`config.mk`:
```
export PLATFORM = asap7
export DESIGN_NAME = ray_aabb_result_aligner
export DESIGN_NICKNAME = d
export VERILOG_FILES = /design/src/rtl/ray_aabb_pkg.sv /design/src/rtl/ray_result_fifo.sv /design/src/rtl/ray_aabb_result_aligner.sv
export SDC_FILE = /design/constraint.sdc
export NUM_CORES = 1
export LEC_CHECK = 0
export ABC_AREA = 1
export BUFFER_PORTS_ARGS = -buffer_cell BUFx4_ASAP7_75t_R
export CAP_MARGIN = 20
export CORE_MARGIN = 1.5
export CORE_UTILIZATION = 55
export CORNER = WC
export CTS_CLUSTER_DIAMETER = 25
export CTS_CLUSTER_SIZE = 20
export DETAILED_ROUTE_END_ITERATION = 10
export PLACE_DENSITY = 0.77
export SLEW_MARGIN = 20
export SYNTH_ARGS = -nofsm -noshare
export SYNTH_HDL_FRONTEND = slang
export SYNTH_SLANG_ARGS = --single-unit
export TNS_END_PERCENT = 50
```
`constraint.sdc`:
```
# times in ps, capacitances in fF
create_clock -name clk -period 610 [get_ports clk]
set_input_delay 30.5 -clock clk [delete_from_list [all_inputs] [get_ports clk]]
set_output_delay 30.5 -clock clk [all_outputs]
set_load 10 [all_outputs]
```
`src/rtl/ray_aabb_pkg.sv`:
```
// ----------------------------------------------------------------------------
// ray_aabb_pkg
// Shared constants and types for the ray/AABB intersection back end.
//   - FP_WE/FP_WF/FP_W : FloPoCo operand format of the intersection core
//                        (exponent, fraction, total width incl. 2 exception
//                        bits and the sign bit).
//   - RAY_AABB_LATENCY : fixed core latency, launch to hit bit.
//   - RAY_TAG_W        : ray identifier width.
//   - ray_result_t     : retired result record {tag, hit}.
// ----------------------------------------------------------------------------
package ray_aabb_pkg;

    localparam int unsigned FP_WE = 11;
    localparam int unsigned FP_WF = 14;
    localparam int unsigned FP_W  = FP_WE + FP_WF + 3;

    localparam int unsigned RAY_AABB_LATENCY = 42;
    localparam int unsigned RAY_TAG_W        = 16;
    localparam int unsigned RAY_FIFO_DEPTH   = 16;
    localparam int unsigned RAY_CNT_W        = 32;

    // One retired ray: identifier plus the core's hit/miss decision.
    typedef struct packed {
        logic [RAY_TAG_W-1:0] tag;
        logic                 hit;
    } ray_result_t;

endpackage

```
`src/rtl/ray_result_fifo.sv`:
```
// ----------------------------------------------------------------------------
// ray_result_fifo
// Synchronous FIFO with a registered head (no write-to-read bypass): an entry
// pushed in cycle t is first visible on out_valid/out_data in cycle t+1.
// The head register only changes when the head entry changes, so out_data is
// stable while out_valid=1 and pop=0.
// Ports:
//   clk, rst    clock, synchronous active-high reset
//   push        write push_data (ignored when full without a pop)
//   push_data   entry to store
//   pop         consume the head (ignored while out_valid=0)
//   out_valid   head entry valid
//   out_data    head entry
//   count       number of stored entries (0..DEPTH)
// DEPTH must be a power of two and at least 2; pointers wrap naturally.
// ----------------------------------------------------------------------------
module ray_result_fifo #(
    parameter int unsigned DEPTH = 16,
    parameter int unsigned WIDTH = 17
) (
    input  logic                     clk,
    input  logic                     rst,
    input  logic                     push,
    input  logic [WIDTH-1:0]         push_data,
    input  logic                     pop,
    output logic                     out_valid,
    output logic [WIDTH-1:0]         out_data,
    output logic [$clog2(DEPTH):0]   count
);

    localparam int unsigned PTR_W = $clog2(DEPTH);
    localparam int unsigned CNT_W = PTR_W + 1;

    logic [WIDTH-1:0] mem [DEPTH];
    logic [PTR_W-1:0] wr_ptr;
    logic [PTR_W-1:0] rd_ptr;
    logic [PTR_W-1:0] rd_ptr_nxt;
    logic [CNT_W-1:0] count_nxt;
    logic             do_push;
    logic             do_pop;
    logic             head_from_push;

    // Accepted push/pop and next pointer/occupancy.
    always_comb begin
        do_pop         = pop & out_valid;
        do_push        = push & ((count != CNT_W'(DEPTH)) | do_pop);
        rd_ptr_nxt     = do_pop ? rd_ptr + PTR_W'(1) : rd_ptr;
        count_nxt      = count;
        // New head is the entry being written this cycle (FIFO empty, or
        // its last entry is being popped).
        head_from_push = do_push & (rd_ptr_nxt == wr_ptr);
        case ({do_push, do_pop})
            2'b10:   count_nxt = count + CNT_W'(1);
            2'b01:   count_nxt = count - CNT_W'(1);
            default: count_nxt = count;
        endcase
    end

    // Storage array; contents are don't-care until written.
    always_ff @(posedge clk) begin
        if (do_push) begin
            mem[wr_ptr] <= push_data;
        end
    end

    // Pointers, occupancy and registered head.
    always_ff @(posedge clk) begin
        if (rst) begin
            wr_ptr    <= '0;
            rd_ptr    <= '0;
            count     <= '0;
            out_valid <= 1'b0;
            out_data  <= '0;
        end else begin
            if (do_push) begin
                wr_ptr <= wr_ptr + PTR_W'(1);
            end
            rd_ptr    <= rd_ptr_nxt;
            count     <= count_nxt;
            out_valid <= (count_nxt != '0);
            if (count_nxt != '0) begin
                out_data <= head_from_push ? push_data : mem[rd_ptr_nxt];
            end
        end
    end

endmodule

```
`src/rtl/ray_aabb_result_aligner.sv`:
```
// ----------------------------------------------------------------------------
// ray_aabb_result_aligner
// Aligns the hit/miss bit of a fixed-latency, non-stallable ray/AABB core with
// the tag of the ray that produced it, buffers results in a FIFO and keeps
// saturating hit/miss statistics. Launch credits to the feeder guarantee the
// FIFO can absorb every ray already in the core.
// Ports:
//   clk, rst     clock, synchronous active-high reset
//   in_valid     feeder has a ray on the core inputs
//   in_ready     launch permitted this cycle (combinational credit check)
//   in_tag       tag of the ray being launched
//   core_hit     hit/miss output of the core
//   out_valid    result FIFO head valid
//   out_ready    consumer accepts the head
//   out_tag      tag of the head result
//   out_hit      hit bit of the head result
//   hit_count    saturating count of retired hits
//   miss_count   saturating count of retired misses
//   busy         a ray is in flight or the FIFO holds a result
// Build option: RAY_AABB_HITS_ONLY_EN - when defined, only hits are pushed to
// the FIFO; misses still retire credits and update miss_count.
// ----------------------------------------------------------------------------
module ray_aabb_result_aligner
    import ray_aabb_pkg::*;
#(
    parameter int unsigned LATENCY    = RAY_AABB_LATENCY,
    parameter int unsigned TAG_W      = RAY_TAG_W,
    parameter int unsigned FIFO_DEPTH = RAY_FIFO_DEPTH,
    parameter int unsigned CNT_W      = RAY_CNT_W
) (
    input  logic             clk,
    input  logic             rst,
    input  logic             in_valid,
    output logic             in_ready,
    input  logic [TAG_W-1:0] in_tag,
    input  logic             core_hit,
    output logic             out_valid,
    input  logic             out_ready,
    output logic [TAG_W-1:0] out_tag,
    output logic             out_hit,
    output logic [CNT_W-1:0] hit_count,
    output logic [CNT_W-1:0] miss_count,
    output logic             busy
);

    localparam int unsigned INF_W  = $clog2(LATENCY + FIFO_DEPTH) + 1;
    localparam int unsigned FCNT_W = $clog2(FIFO_DEPTH) + 1;
    localparam int unsigned SUM_W  = INF_W + 1;
    localparam int unsigned RES_W  = TAG_W + 1;

    logic [LATENCY-1:0] dl_valid;
    logic [TAG_W-1:0]   dl_tag [LATENCY];
    logic [INF_W-1:0]   inflight;
    logic [FCNT_W-1:0]  fifo_count;
    logic [SUM_W-1:0]   credit_sum;
    logic               launch;
    logic               retire;
    logic               push;
    logic [RES_W-1:0]   push_data;
    logic [RES_W-1:0]   head_data;

    // Every ray in the core or in the FIFO holds one of FIFO_DEPTH credits.
    assign credit_sum = SUM_W'(fifo_count) + SUM_W'(inflight);
    assign in_ready   = (credit_sum < SUM_W'(FIFO_DEPTH));
    assign busy       = (inflight != '0) | (fifo_count != '0);

    // Launch/retire decode and result record for the FIFO.
    always_comb begin
        launch    = in_valid & in_ready;
        retire    = dl_valid[LATENCY-1];
        push_data = {dl_tag[LATENCY-1], core_hit};
`ifdef RAY_AABB_HITS_ONLY_EN
        push      = retire & core_hit;
`else
        push      = retire;
`endif
    end

    // Valid bits of the delay line; reset clears rays still in the core.
    always_ff @(posedge clk) begin
        if (rst) begin
            dl_valid <= '0;
        end else begin
            dl_valid[0] <= launch;
            for (int unsigned i = 1; i < LATENCY; i++) begin
                dl_valid[i] <= dl_valid[i-1];
            end
        end
    end

    // Tag payload of the delay line; only meaningful where valid is set.
    always_ff @(posedge clk) begin
        dl_tag[0] <= in_tag;
        for (int unsigned i = 1; i < LATENCY; i++) begin
            dl_tag[i] <= dl_tag[i-1];
        end
    end

    // Rays launched but not yet retired.
    always_ff @(posedge clk) begin
        if (rst) begin
            inflight <= '0;
        end else if (launch & ~retire) begin
            inflight <= inflight + INF_W'(1);
        end else if (~launch & retire) begin
            inflight <= inflight - INF_W'(1);
        end
    end

    // Saturating hit/miss statistics of retired rays.
    always_ff @(posedge clk) begin
        if (rst) begin
            hit_count  <= '0;
            miss_count <= '0;
        end else if (retire) begin
            if (core_hit) begin
                if (hit_count != '1) begin
                    hit_count <= hit_count + CNT_W'(1);
                end
            end else begin
                if (miss_count != '1) begin
                    miss_count <= miss_count + CNT_W'(1);
                end
            end
        end
    end

    ray_result_fifo #(
        .DEPTH (FIFO_DEPTH),
        .WIDTH (RES_W)
    ) u_fifo (
        .clk       (clk),
        .rst       (rst),
        .push      (push),
        .push_data (push_data),
        .pop       (out_ready),
        .out_valid (out_valid),
        .out_data  (head_data),
        .count     (fifo_count)
    );

    assign out_tag = head_data[RES_W-1:1];
    assign out_hit = head_data[0];

endmodule

```
==> flow_summary.toml, run 1 <==
[global_routing]
grt_pass1_wl_mm = 12.9
grt_use_total_pct = 8.30
gr-total-overflow = 0
grt_pass1_vias = 26300
grt_start_max_net_pins = 63

[die]
start_util_pct = 55.5
die_y_um = 34.1
fp.dieW_um = 34.1
io-pin-count = 105
std_cell_rows = 114
design.core.area_um2 = 956
dieArea_um2 = 1160

[run]
drv_cap = 0

[clock_tree]
postCtsSetupBuffers = 0
clkLatencyLatePin_ps = 165
cts-root-buf = "BUFx8"
h-tree-depth = 2
cts_buffers = 60
clkTransAtPathRegs_ps = 24
cts.sinks = 1088
cts_tree = "done"
ctsLongestPathBuffers = 3

[synth]
ys_top_cells_by_count = "DFFHQNx1, INVx1, NOR2x1"
ys_warn_count = 2
syn_nets = 3789
yosys.area.top_type = "DFFHQNx1"
synth_most_common_cell = "DFFHQNx1"
yosys.area.top_type_share_pct = 59.8
ys.flop_type = "DFFHQNx1"
synth_area_per_cell_um2 = 0.141
yosysUniqueCellTypes = 33
synth_area_leaders = "DFFHQNx1, NOR2x1, INVx1"
seq_area_frac_synth_pct = 59.8
ys_async_sr_fraction_pct = 0
ys_ff_latch = 1088
syn_inst = 3765
syn_area_um2 = 531

[sta]
finalSetupViolations = 0
finalHoldViolCount = 0
worstMarginPinSlew_ps = 226
fmax_mhz = 1710
drv_slew = 0
fin_skew_ps = 29.9
rsz0062_at_grt = "false"
fin_crit_ps = 584
slew_headroom_pct = 29.3
fin_crit_sh_pct = 95.8

[critical_path]
end_kind = "flip-flop"
worstPathMaxFanout = 12
cp-start-kind = "flip-flop"
ff2ff_path_depth = 11
required_ps = 733
path_class = "reg -> reg"
arrival_ps = 707

[drt]
drt-initial-drc-count = 632
drt_wl_total_mm = 7.91
ant_nets = 0
vias = 27500
viasPerCell = 6.45
first_pass_iters = 4
drc = 0
wl_per_cell_um = 1.86

[layout]
fillers = 4327
final_core_util_pct = 60.3
multiInputGateArea_um2 = 166
seq_area_um2 = 317
final_nets = 3995
syn2layout_area_growth_pct = 8.56
drive_gt1_share_pct = 11.5
diodes = 0

[place]
finalWeightedCongestion = 0.556
io_buffers = 104
hpwlAfterDp_mm = 5.13

[pwr]
cellLeakagePower_nw = 7340
power_density_nw_per_um2 = 5350
peakVddDrop_uv = 4000
p_total_w = 0.00309

[worst_hold_path]
min_path_type = "in -> reg"
whs_path_depth = 6

[status]
outcome = "completed"
## flip-flops by register name, indices dropped and copies added (netlist names)
register	flops
u_fifo.mem	272
dl_valid	42
u_fifo.wr_ptr	4
inflight	7
hit_count	32
miss_count	32
u_fifo.out_valid	1
u_fifo.count	5
u_fifo.out_data	17
dl_tag	672
u_fifo.rd_ptr	4
## logic make-up after synthesis
logic type	after synthesis	synth area share (%)
simple gates	967	16.4
flops	1088	59.8
fa+ha+maj	3	0.115
buf+inv	972	8.99
xor+xnor	22	0.665
compound gates	713	14.1
## per-layer routing
layer	wire [um]	track usage, %	vias up
M1	-	-	11600
M2	3220	19.3	14800
M3	3940	17.7	926
M4	607	2.03	146
M5	149	1.23	0
M6	0	0	0
M7	0	0	-
## layout make-up
class / count / share of cell area [%]
Sequential cell: 1088 / 55.0
Multi-Input combinational cell: 1705 / 28.8
Inverter: 816 / 6.23
Timing Repair Buffer: 300 / 4.92
Clock buffer: 60 / 3.21
Tap cell: 286 / 1.45
Clock inverter: 4 / 0.349
## placed cells by master (no fill, tap or decap), types with 21 or more instances in the layout
cell      instances
AND2x2           38
AND3x1           49
AO21x1          291
AOI21x1         160
BUFx16f          55
BUFx2           133
BUFx4           103
BUFx6f           36
DFFHQNx1       1088
INVx1           807
NAND2x1         161
NOR2x1          664
OAI21x1         237
XOR2x2           21
## report_power, final
group | switching [W] | internal (W) | total [W] | leakage [nW]
registers | 0.0000278 | 0.00169 | 0.00172 | 3220
logic | 0.000206 | 0.0000996 | 0.000310 | 3690
clock network | 0.000527 | 0.000529 | 0.00106 | 430
total | 0.000761 | 0.00232 | 0.00309 | 7340
## stage by stage
stage	setup WS (ps)	cell area [um2]	instances	hold WS [ps]	setup TNS, ps
floorplan	-64.4	531	3765	14.5	-831
global placement	40.4	548	4089	50.9	0
detailed placement	36.9	548	4089	51.0	0
CTS	27.0	576	4256	4.94	0
global route	6.23	576	4259	8.28	0
finish	25.8	576	4259	15.3	0
## final timing paths
kind,startpoint,endpoint,slack [ps]
worst min-delay path,in_tag[0],dl_tag[0][0]$_DFF_P_,15
worst max-delay path,u_fifo.out_valid$_SDFF_PP0_,u_fifo.out_data[15]$_SDFFE_PP0P_,26
worst min register to register,dl_tag[0][233]$_DFF_P_,dl_tag[0][249]$_DFF_P_,40
worst max register to register,u_fifo.out_valid$_SDFF_PP0_,u_fifo.out_data[15]$_SDFFE_PP0P_,26
## critical path, stage by stage (launching register included)
cell	delay, ps
DFFHQNx1	96
BUFx2	47
NOR3x1	45
NAND2x1	34
NAND2x1	82
BUFx3	88
OAI21x1	32
AOI21x1	24
OAI21x1	32
NAND2x1	29
OAI21x1	18
OAI21x1	19
## timing repair
action / CTS / global route
hold buffers: 103 / 1
gates resized for setup: 0 / 1
setup endpoints to repair: 0 / 1
endpoints found under the hold margin: 83 / 4
(Power assumes the default switching activity.)
==> inputs of run 2 (changes only) <==
--- a/config.mk
+++ b/config.mk
@@ -14,6 +14,7 @@
 export CTS_CLUSTER_DIAMETER = 25
 export CTS_CLUSTER_SIZE = 20
 export DETAILED_ROUTE_END_ITERATION = 10
+export GPL_TIMING_DRIVEN = 0
 export PLACE_DENSITY = 0.77
 export SLEW_MARGIN = 20
 export SYNTH_ARGS = -nofsm -noshare
==> run 2 against run 1 <==
Net effect:
- design area rose by 1.2%
- hold slack got worse by 4.0 ps
- routed wire length rose by 8.4%
- combinational power rose by 12%
- final cell count rose by 2.4%
- via count rose by 3.7%
- global-route usage rose by 0.65 points
- sequential share of layout area fell by 0.67 points
- clock skew rose by 4.2 ps
- die area did not move
- utilization rose by 0.75 points
- clock power barely moved
- critical endpoint is now u_fifo.mem[10][16]$_DFFE_PP_
- largest power group unchanged
==> flow_summary.toml, run 2 (same netlist as run 1, synthesis figures left out) <==
[place]
dpl_cell_area_um2 = 550
numPlacedInstances = 4153
finalWeightedCongestion = 0.570
dp_slack_ps = -114
io_buffers = 102
hpwlAfterDp_mm = 5.98

[drt]
drt_wl_total_mm = 8.57
drt-initial-drc-count = 603
drc = 0
first_pass_iters = 4
wl_per_cell_um = 1.97
viasPerCell = 6.53
vias = 28500
ant_nets = 0

[sta]
setup_ws_ps = 12.8
slew_headroom_pct = 60.7
fmax_mhz = 1670
fin_skew_ps = 34.1
fin_crit_sh_pct = 97.9
finalSetupViolations = 0
drv_slew = 0
worstMarginPinSlew_ps = 126
fin_crit_ps = 597
rsz0062_at_grt = "true"
setup_tns_ps = 0
finalHoldViolCount = 0

[layout]
final_nets = 4096
fillers = 4405
largest_registers = "dl_tag x672, u_fifo.mem x272, dl_valid x42"
largest_reg_flops = 672
final_cell_count_no_fill = 4360
syn2layout_area_growth_pct = 9.91
multiInputGateArea_um2 = 167
design_area_um2 = 583
final_cell_mix = "DFFHQNx1, INVx1, NOR2x1"
drive_gt1_share_pct = 14.3
diodes = 0
layout_commonest_cell = "DFFHQNx1"
seq_area_um2 = 317
final_core_util_pct = 61.0
regMostFlops = "dl_tag"

[critical_path]
worstPathCellList = "BUFx2 > NAND2x1 > NOR2x1 > AOI21x1 > INVx1 > OR3x1 > NOR2x1 > BUFx2 > AO21x1"
path_class = "reg -> reg"
critPathMaxStageDelay_ps = 83
worstPathMaxFanout = 10
end_kind = "flip-flop"
required_ps = 729
arrival_ps = 716
cp-start-kind = "flip-flop"
cp_slowest_cell = "BUFx2"

[pwr]
cellLeakagePower_nw = 7420
power_density_nw_per_um2 = 5350
peakVddDrop_uv = 3850

[clock_tree]
clkTransAtPathRegs_ps = 24
clkLatencyLatePin_ps = 169
h-tree-depth = 2
ctsLongestPathBuffers = 3
cts_buffers = 60
cts-root-buf = "BUFx8"
cts.sinks = 1088
cts_tree = "done"

[global_routing]
grt_pass1_wl_mm = 13.6
gr-total-overflow = 0
grt_use_total_pct = 8.95
grt_pass1_vias = 26900
grt_start_max_net_pins = 21

[die]
dieArea_um2 = 1160
start_util_pct = 55.5
std_cell_rows = 114
fp.dieW_um = 34.1
design.core.area_um2 = 956
io-pin-count = 105
die_y_um = 34.1

[status]
outcome = "completed"

[run]
drv_cap = 0

[worst_hold_path]
min_path_type = "in -> reg"
==> run 2: final timing paths <==
path	from	endpoint	slack (ps)	cells after the start
max reg2reg	u_fifo.count[2]$_SDFF_PP0_	u_fifo.mem[10][16]$_DFFE_PP_	13	9
min reg2reg	dl_tag[2][48]$_DFF_P_	dl_tag[2][64]$_DFF_P_	42	1
min	in_tag[15]	dl_tag[0][15]$_DFF_P_	11	6
max	u_fifo.count[2]$_SDFF_PP0_	u_fifo.mem[10][16]$_DFFE_PP_	13	9
==> run 2: timing repair <==
item	4_1_cts	5_1_grt
hold endpoints to repair	103	2
gates resized for setup	39	44
cloned	0	1
hold buffers	107	1
endpoints found under the setup margin	31	199
setup buffers	16	18
pin swaps	11	11
==> run 2: critical path: cells and delay by family (launching register included) <==
kind                   cells  cell delay, ps
DFF                        1              74
buffers and inverters      3             172
and+or+nand+nor            4             226
AOI/OAI and AO/OA          2              80
==> run 2: final cells by class <==
cell class	count	area share (%)
flip-flops and latches	1088	54.4
multi-input cells	1705	28.7
inverters	816	6.16
repair buffers	245	3.61
clock buffers	60	3.17
plain buffers	156	2.22
well taps	286	1.43
clock inverters	4	0.325
==> run 2: stage by stage <==
stage / hold slack [ps] / power, W
after global routing: 6.92 / 0.00320
final: 11.2 / 0.00312
after CTS: 2.75 / 0.00312
after global placement: 50.9 / 0.00207
after detailed placement: 51.0 / 0.00207
after floorplan: 14.5 / 0.00201
==> run 2: where the power goes <==
group          internal, W  switching, W  leakage [nW]  total (W)
sequential         0.00169     0.0000247          3220    0.00172
clock             0.000527      0.000529           429    0.00106
combinational     0.000114      0.000228          3770   0.000346
total              0.00233      0.000782          7420    0.00312
==> run 2: routing by layer <==
metal / part of all wire [%] / wire length, um / up-vias / track usage, %
M7: 0 / 0 / - / 0
M6: 0.035 / 3 / 0 / 0
M5: 1.8 / 151 / 3 / 1.19
M4: 8.8 / 751 / 153 / 2.32
M3: 49 / 4210 / 1154 / 18.6
M2: 40 / 3450 / 15400 / 21.5
M1: - / - / 11800 / -
==> inputs of run 3 (changes only) <==
--- a/config.mk
+++ b/config.mk
@@ -9,15 +9,17 @@
 export BUFFER_PORTS_ARGS = -buffer_cell BUFx4_ASAP7_75t_R
 export CAP_MARGIN = 20
 export CORE_MARGIN = 1.5
-export CORE_UTILIZATION = 55
+export CORE_UTILIZATION = 56
 export CORNER = WC
 export CTS_CLUSTER_DIAMETER = 25
 export CTS_CLUSTER_SIZE = 20
 export DETAILED_ROUTE_END_ITERATION = 10
 export GPL_TIMING_DRIVEN = 0
-export PLACE_DENSITY = 0.77
+export PLACE_DENSITY = 0.78
 export SLEW_MARGIN = 20
 export SYNTH_ARGS = -nofsm -noshare
 export SYNTH_HDL_FRONTEND = slang
+export SYNTH_HIERARCHICAL = 1
+export SYNTH_MINIMUM_KEEP_SIZE = 0
 export SYNTH_SLANG_ARGS = --single-unit
 export TNS_END_PERCENT = 50
==> run 3 against run 2 <==
Net effect:
- first-iteration DRC count increased by 6.6%
- critical endpoint is now u_fifo/mem[7][15]$_DFFE_PP_
- sequential share of layout area decreased by 0.54 points
- utilization increased by 0.83 points
- combinational power increased by 8.7%
- clock skew decreased by 6.9 ps
- routed wire length decreased by 1.2%
- largest power group unchanged
- register-to-register slack got worse by 2 ps
- synthesized cell count increased by 0.90%
- critical path type unchanged
- non-clock buffer count increased by 15
- fmax decreased by 0.41%
- final cell count increased by 0.60%
==> flow_summary.toml, run 3 <==
[pwr]
cellLeakagePower_nw = 7580
peakVddDrop_uv = 3330
power_switching_w = 0.000796
p_seq_share_pct = 54.6
p_comb_share_pct = 11.9
p_total_w = 0.00315
p_int_w = 0.00235
switching_share_pct = 25.2
power_density_nw_per_um2 = 5350
clkPwrFrac_pct = 33.5

[sta]
finalHoldViolCount = 0
setup_ws_ps = 10.3
holdWs_ps = 13.5
fin_crit_ps = 600
fin_crit_sh_pct = 98.3
finalSetupViolations = 0
fin_skew_ps = 27.2
worstMarginPinSlew_ps = 195
slew_headroom_pct = 39.0
rsz0062_at_grt = "true"
drv_slew = 0
fmax_mhz = 1670
setup_tns_ps = 0

[clock_tree]
cts_buffers = 60
h-tree-depth = 2
ctsLongestPathBuffers = 3
cts-root-buf = "BUFx8"
cts_tree = "done"
clkLatencyLatePin_ps = 164
cts.sinks = 1088
clkTransAtPathRegs_ps = 25

[drt]
viasPerCell = 6.49
drc = 0
drt-initial-drc-count = 643
drt_wl_total_mm = 8.48
wl_per_cell_um = 1.93
ant_nets = 0
first_pass_iters = 4
vias = 28500

[status]
outcome = "completed"

[critical_path]
worstPathCellList = "BUFx4f > NAND2x1 > NOR2x1 > AOI21x1 > INVx2 > OR3x1 > NOR2x1 > BUFx2 > NOR2x1 > AO21x1"
path_class = "reg -> reg"
ff2ff_path_depth = 10
rr_endpoint = "u_fifo/mem[7][15]$_DFFE_PP_"
cp-start-kind = "flip-flop"
cp_slowest_cell = "OR3x1"
crit_top_cell = "NOR2x1"
required_ps = 747
worstPathMaxFanout = 10
critPathLaunch = "u_fifo/count[2]$_SDFF_PP0_"
critPathMaxStageDelay_ps = 81
end_kind = "flip-flop"
arrival_ps = 737
timing.critical_path.to = "u_fifo/mem[7][15]$_DFFE_PP_"
reg2reg_from = "u_fifo/count[2]$_SDFF_PP0_"
r2r_slack_ps = 10

[synth]
ys_warn_count = 34
syn_inst = 3799
ys.flop_type = "DFFHQNx1"
syn_area_um2 = 538
seq_area_frac_synth_pct = 59.0
syn_nets = 3822
yosys.area.top_type = "DFFHQNx1"
ys_top_cells_by_count = "DFFHQNx1, INVx1, NOR2x1"
yosysUniqueCellTypes = 34
yosys.area.top_type_share_pct = 59.0
ys_async_sr_fraction_pct = 0
synth_most_common_cell = "DFFHQNx1"
ys_ff_latch = 1088
synth_area_per_cell_um2 = 0.142
synth_area_leaders = "DFFHQNx1, NOR2x1, INVx1"

[global_routing]
grt_start_max_net_pins = 21
grt_busiest_layer = "M2"
gr-total-overflow = 0
grt_pass1_vias = 26800
grt_use_total_pct = 8.82
grt_use_m4_pct = 2.80
use_m2_pct = 19.8
grt_pass1_wl_mm = 13.4
use_m3_pct = 18.7

[die]
io-pin-count = 105
dieArea_um2 = 1160
die_y_um = 34.0
std_cell_rows = 114
design.core.area_um2 = 952
start_util_pct = 56.5
fp.dieW_um = 34.0

[place]
hpwlAfterDp_mm = 5.89
finalWeightedCongestion = 0.595
dp_slack_ps = -92.1
io_buffers = 103
numPlacedInstances = 4188

[layout]
final_cell_count_no_fill = 4386
syn2layout_area_growth_pct = 9.55
drive_gt1_share_pct = 15.9
final_cell_mix = "DFFHQNx1, INVx1, NOR2x1"
largest_registers = "dl_tag x672, u_fifo/mem x272, dl_valid x42"
layout_commonest_cell = "DFFHQNx1"
regMostFlops = "dl_tag"
largest_reg_flops = 672
final_nets = 4121
diodes = 0

[worst_hold_path]
min_path_type = "in -> reg"

[run]
drv_cap = 0
[run 3: cell families after synthesis]
family,synth area share (%)
xor gates and xnor gates,0.716
DFF,59.0
and+or+nand+nor,15.9
adders and majority gates,0.0759
buffers and inverters,9.30
AOI/OAI and AO/OA,15.0
[run 3: worst min path at each step]
stage	from	endpoint	slack [ps]	cells past startpoint
floorplan	in_tag[0]	dl_tag[0][0]$_DFF_P_	14	0
global placement	in_tag[9]	dl_tag[0][9]$_DFF_P_	51	1
global route	in_tag[1]	dl_tag[0][1]$_DFF_P_	2	6
finish	in_tag[1]	dl_tag[0][1]$_DFF_P_	14	6
detailed placement	in_tag[9]	dl_tag[0][9]$_DFF_P_	51	1
CTS	in_tag[7]	dl_tag[0][7]$_DFF_P_	0.4	6
[run 3: what timing repair did]
item	CTS	global route
setup endpoints to repair	27	186
setup buffers	8	22
hold endpoints to repair	73	0
hold buffers	105	0
pin swaps	7	8
resized for setup	36	35
[run 3: per-layer routing]
| metal | vias to the layer above | routed length (um) |
|---|---|---|
| M1 | 11900 | - |
| M2 | 15300 | 3170 |
| M3 | 1160 | 4210 |
| M4 | 163 | 896 |
| M5 | 2 | 194 |
| M6 | 0 | 3 |
| M7 | - | 0 |
[run 3: worst max-delay path, delay by kind of cell, from the launching register on]
kind	cells	cell delay, ps
AOI/OAI and AO/OA	2	82
and+or+nand+nor	5	237
DFF	1	80
buffers and inverters	3	167
[run 3: power groups by stage]
stage | Sequential [W] | Clock (W) | Combinational, W
final | 0.00172 | 0.00106 | 0.000376
after global routing | 0.00172 | 0.00112 | 0.000394
after CTS | 0.00172 | 0.00107 | 0.000372
after detailed placement | 0.00177 | 0 | 0.000351
after global placement | 0.00177 | 0 | 0.000348
after floorplan | 0.00177 | 0 | 0.000288
[run 3: metrics by stage]
| stage | util [%] | instance area [um2] |
|---|---|---|
| after CTS | 61.6 | 587 |
| after global routing | 61.9 | 589 |
| after detailed placement | 58.5 | 557 |
| final | 61.9 | 589 |
| after global placement | 58.5 | 557 |
| after floorplan | - | 538 |
[run 3: cell type report]
type | instances | area [um2]
fillers | 4466 | 363
flip-flops and latches | 1088 | 317
multi-input cells | 1723 | 171
inverters | 809 | 35.9
repair buffers | 238 | 20.7
clock buffers | 60 | 18.5
plain buffers | 178 | 15.2
well taps | 286 | 8.34
clock inverters | 4 | 2.01
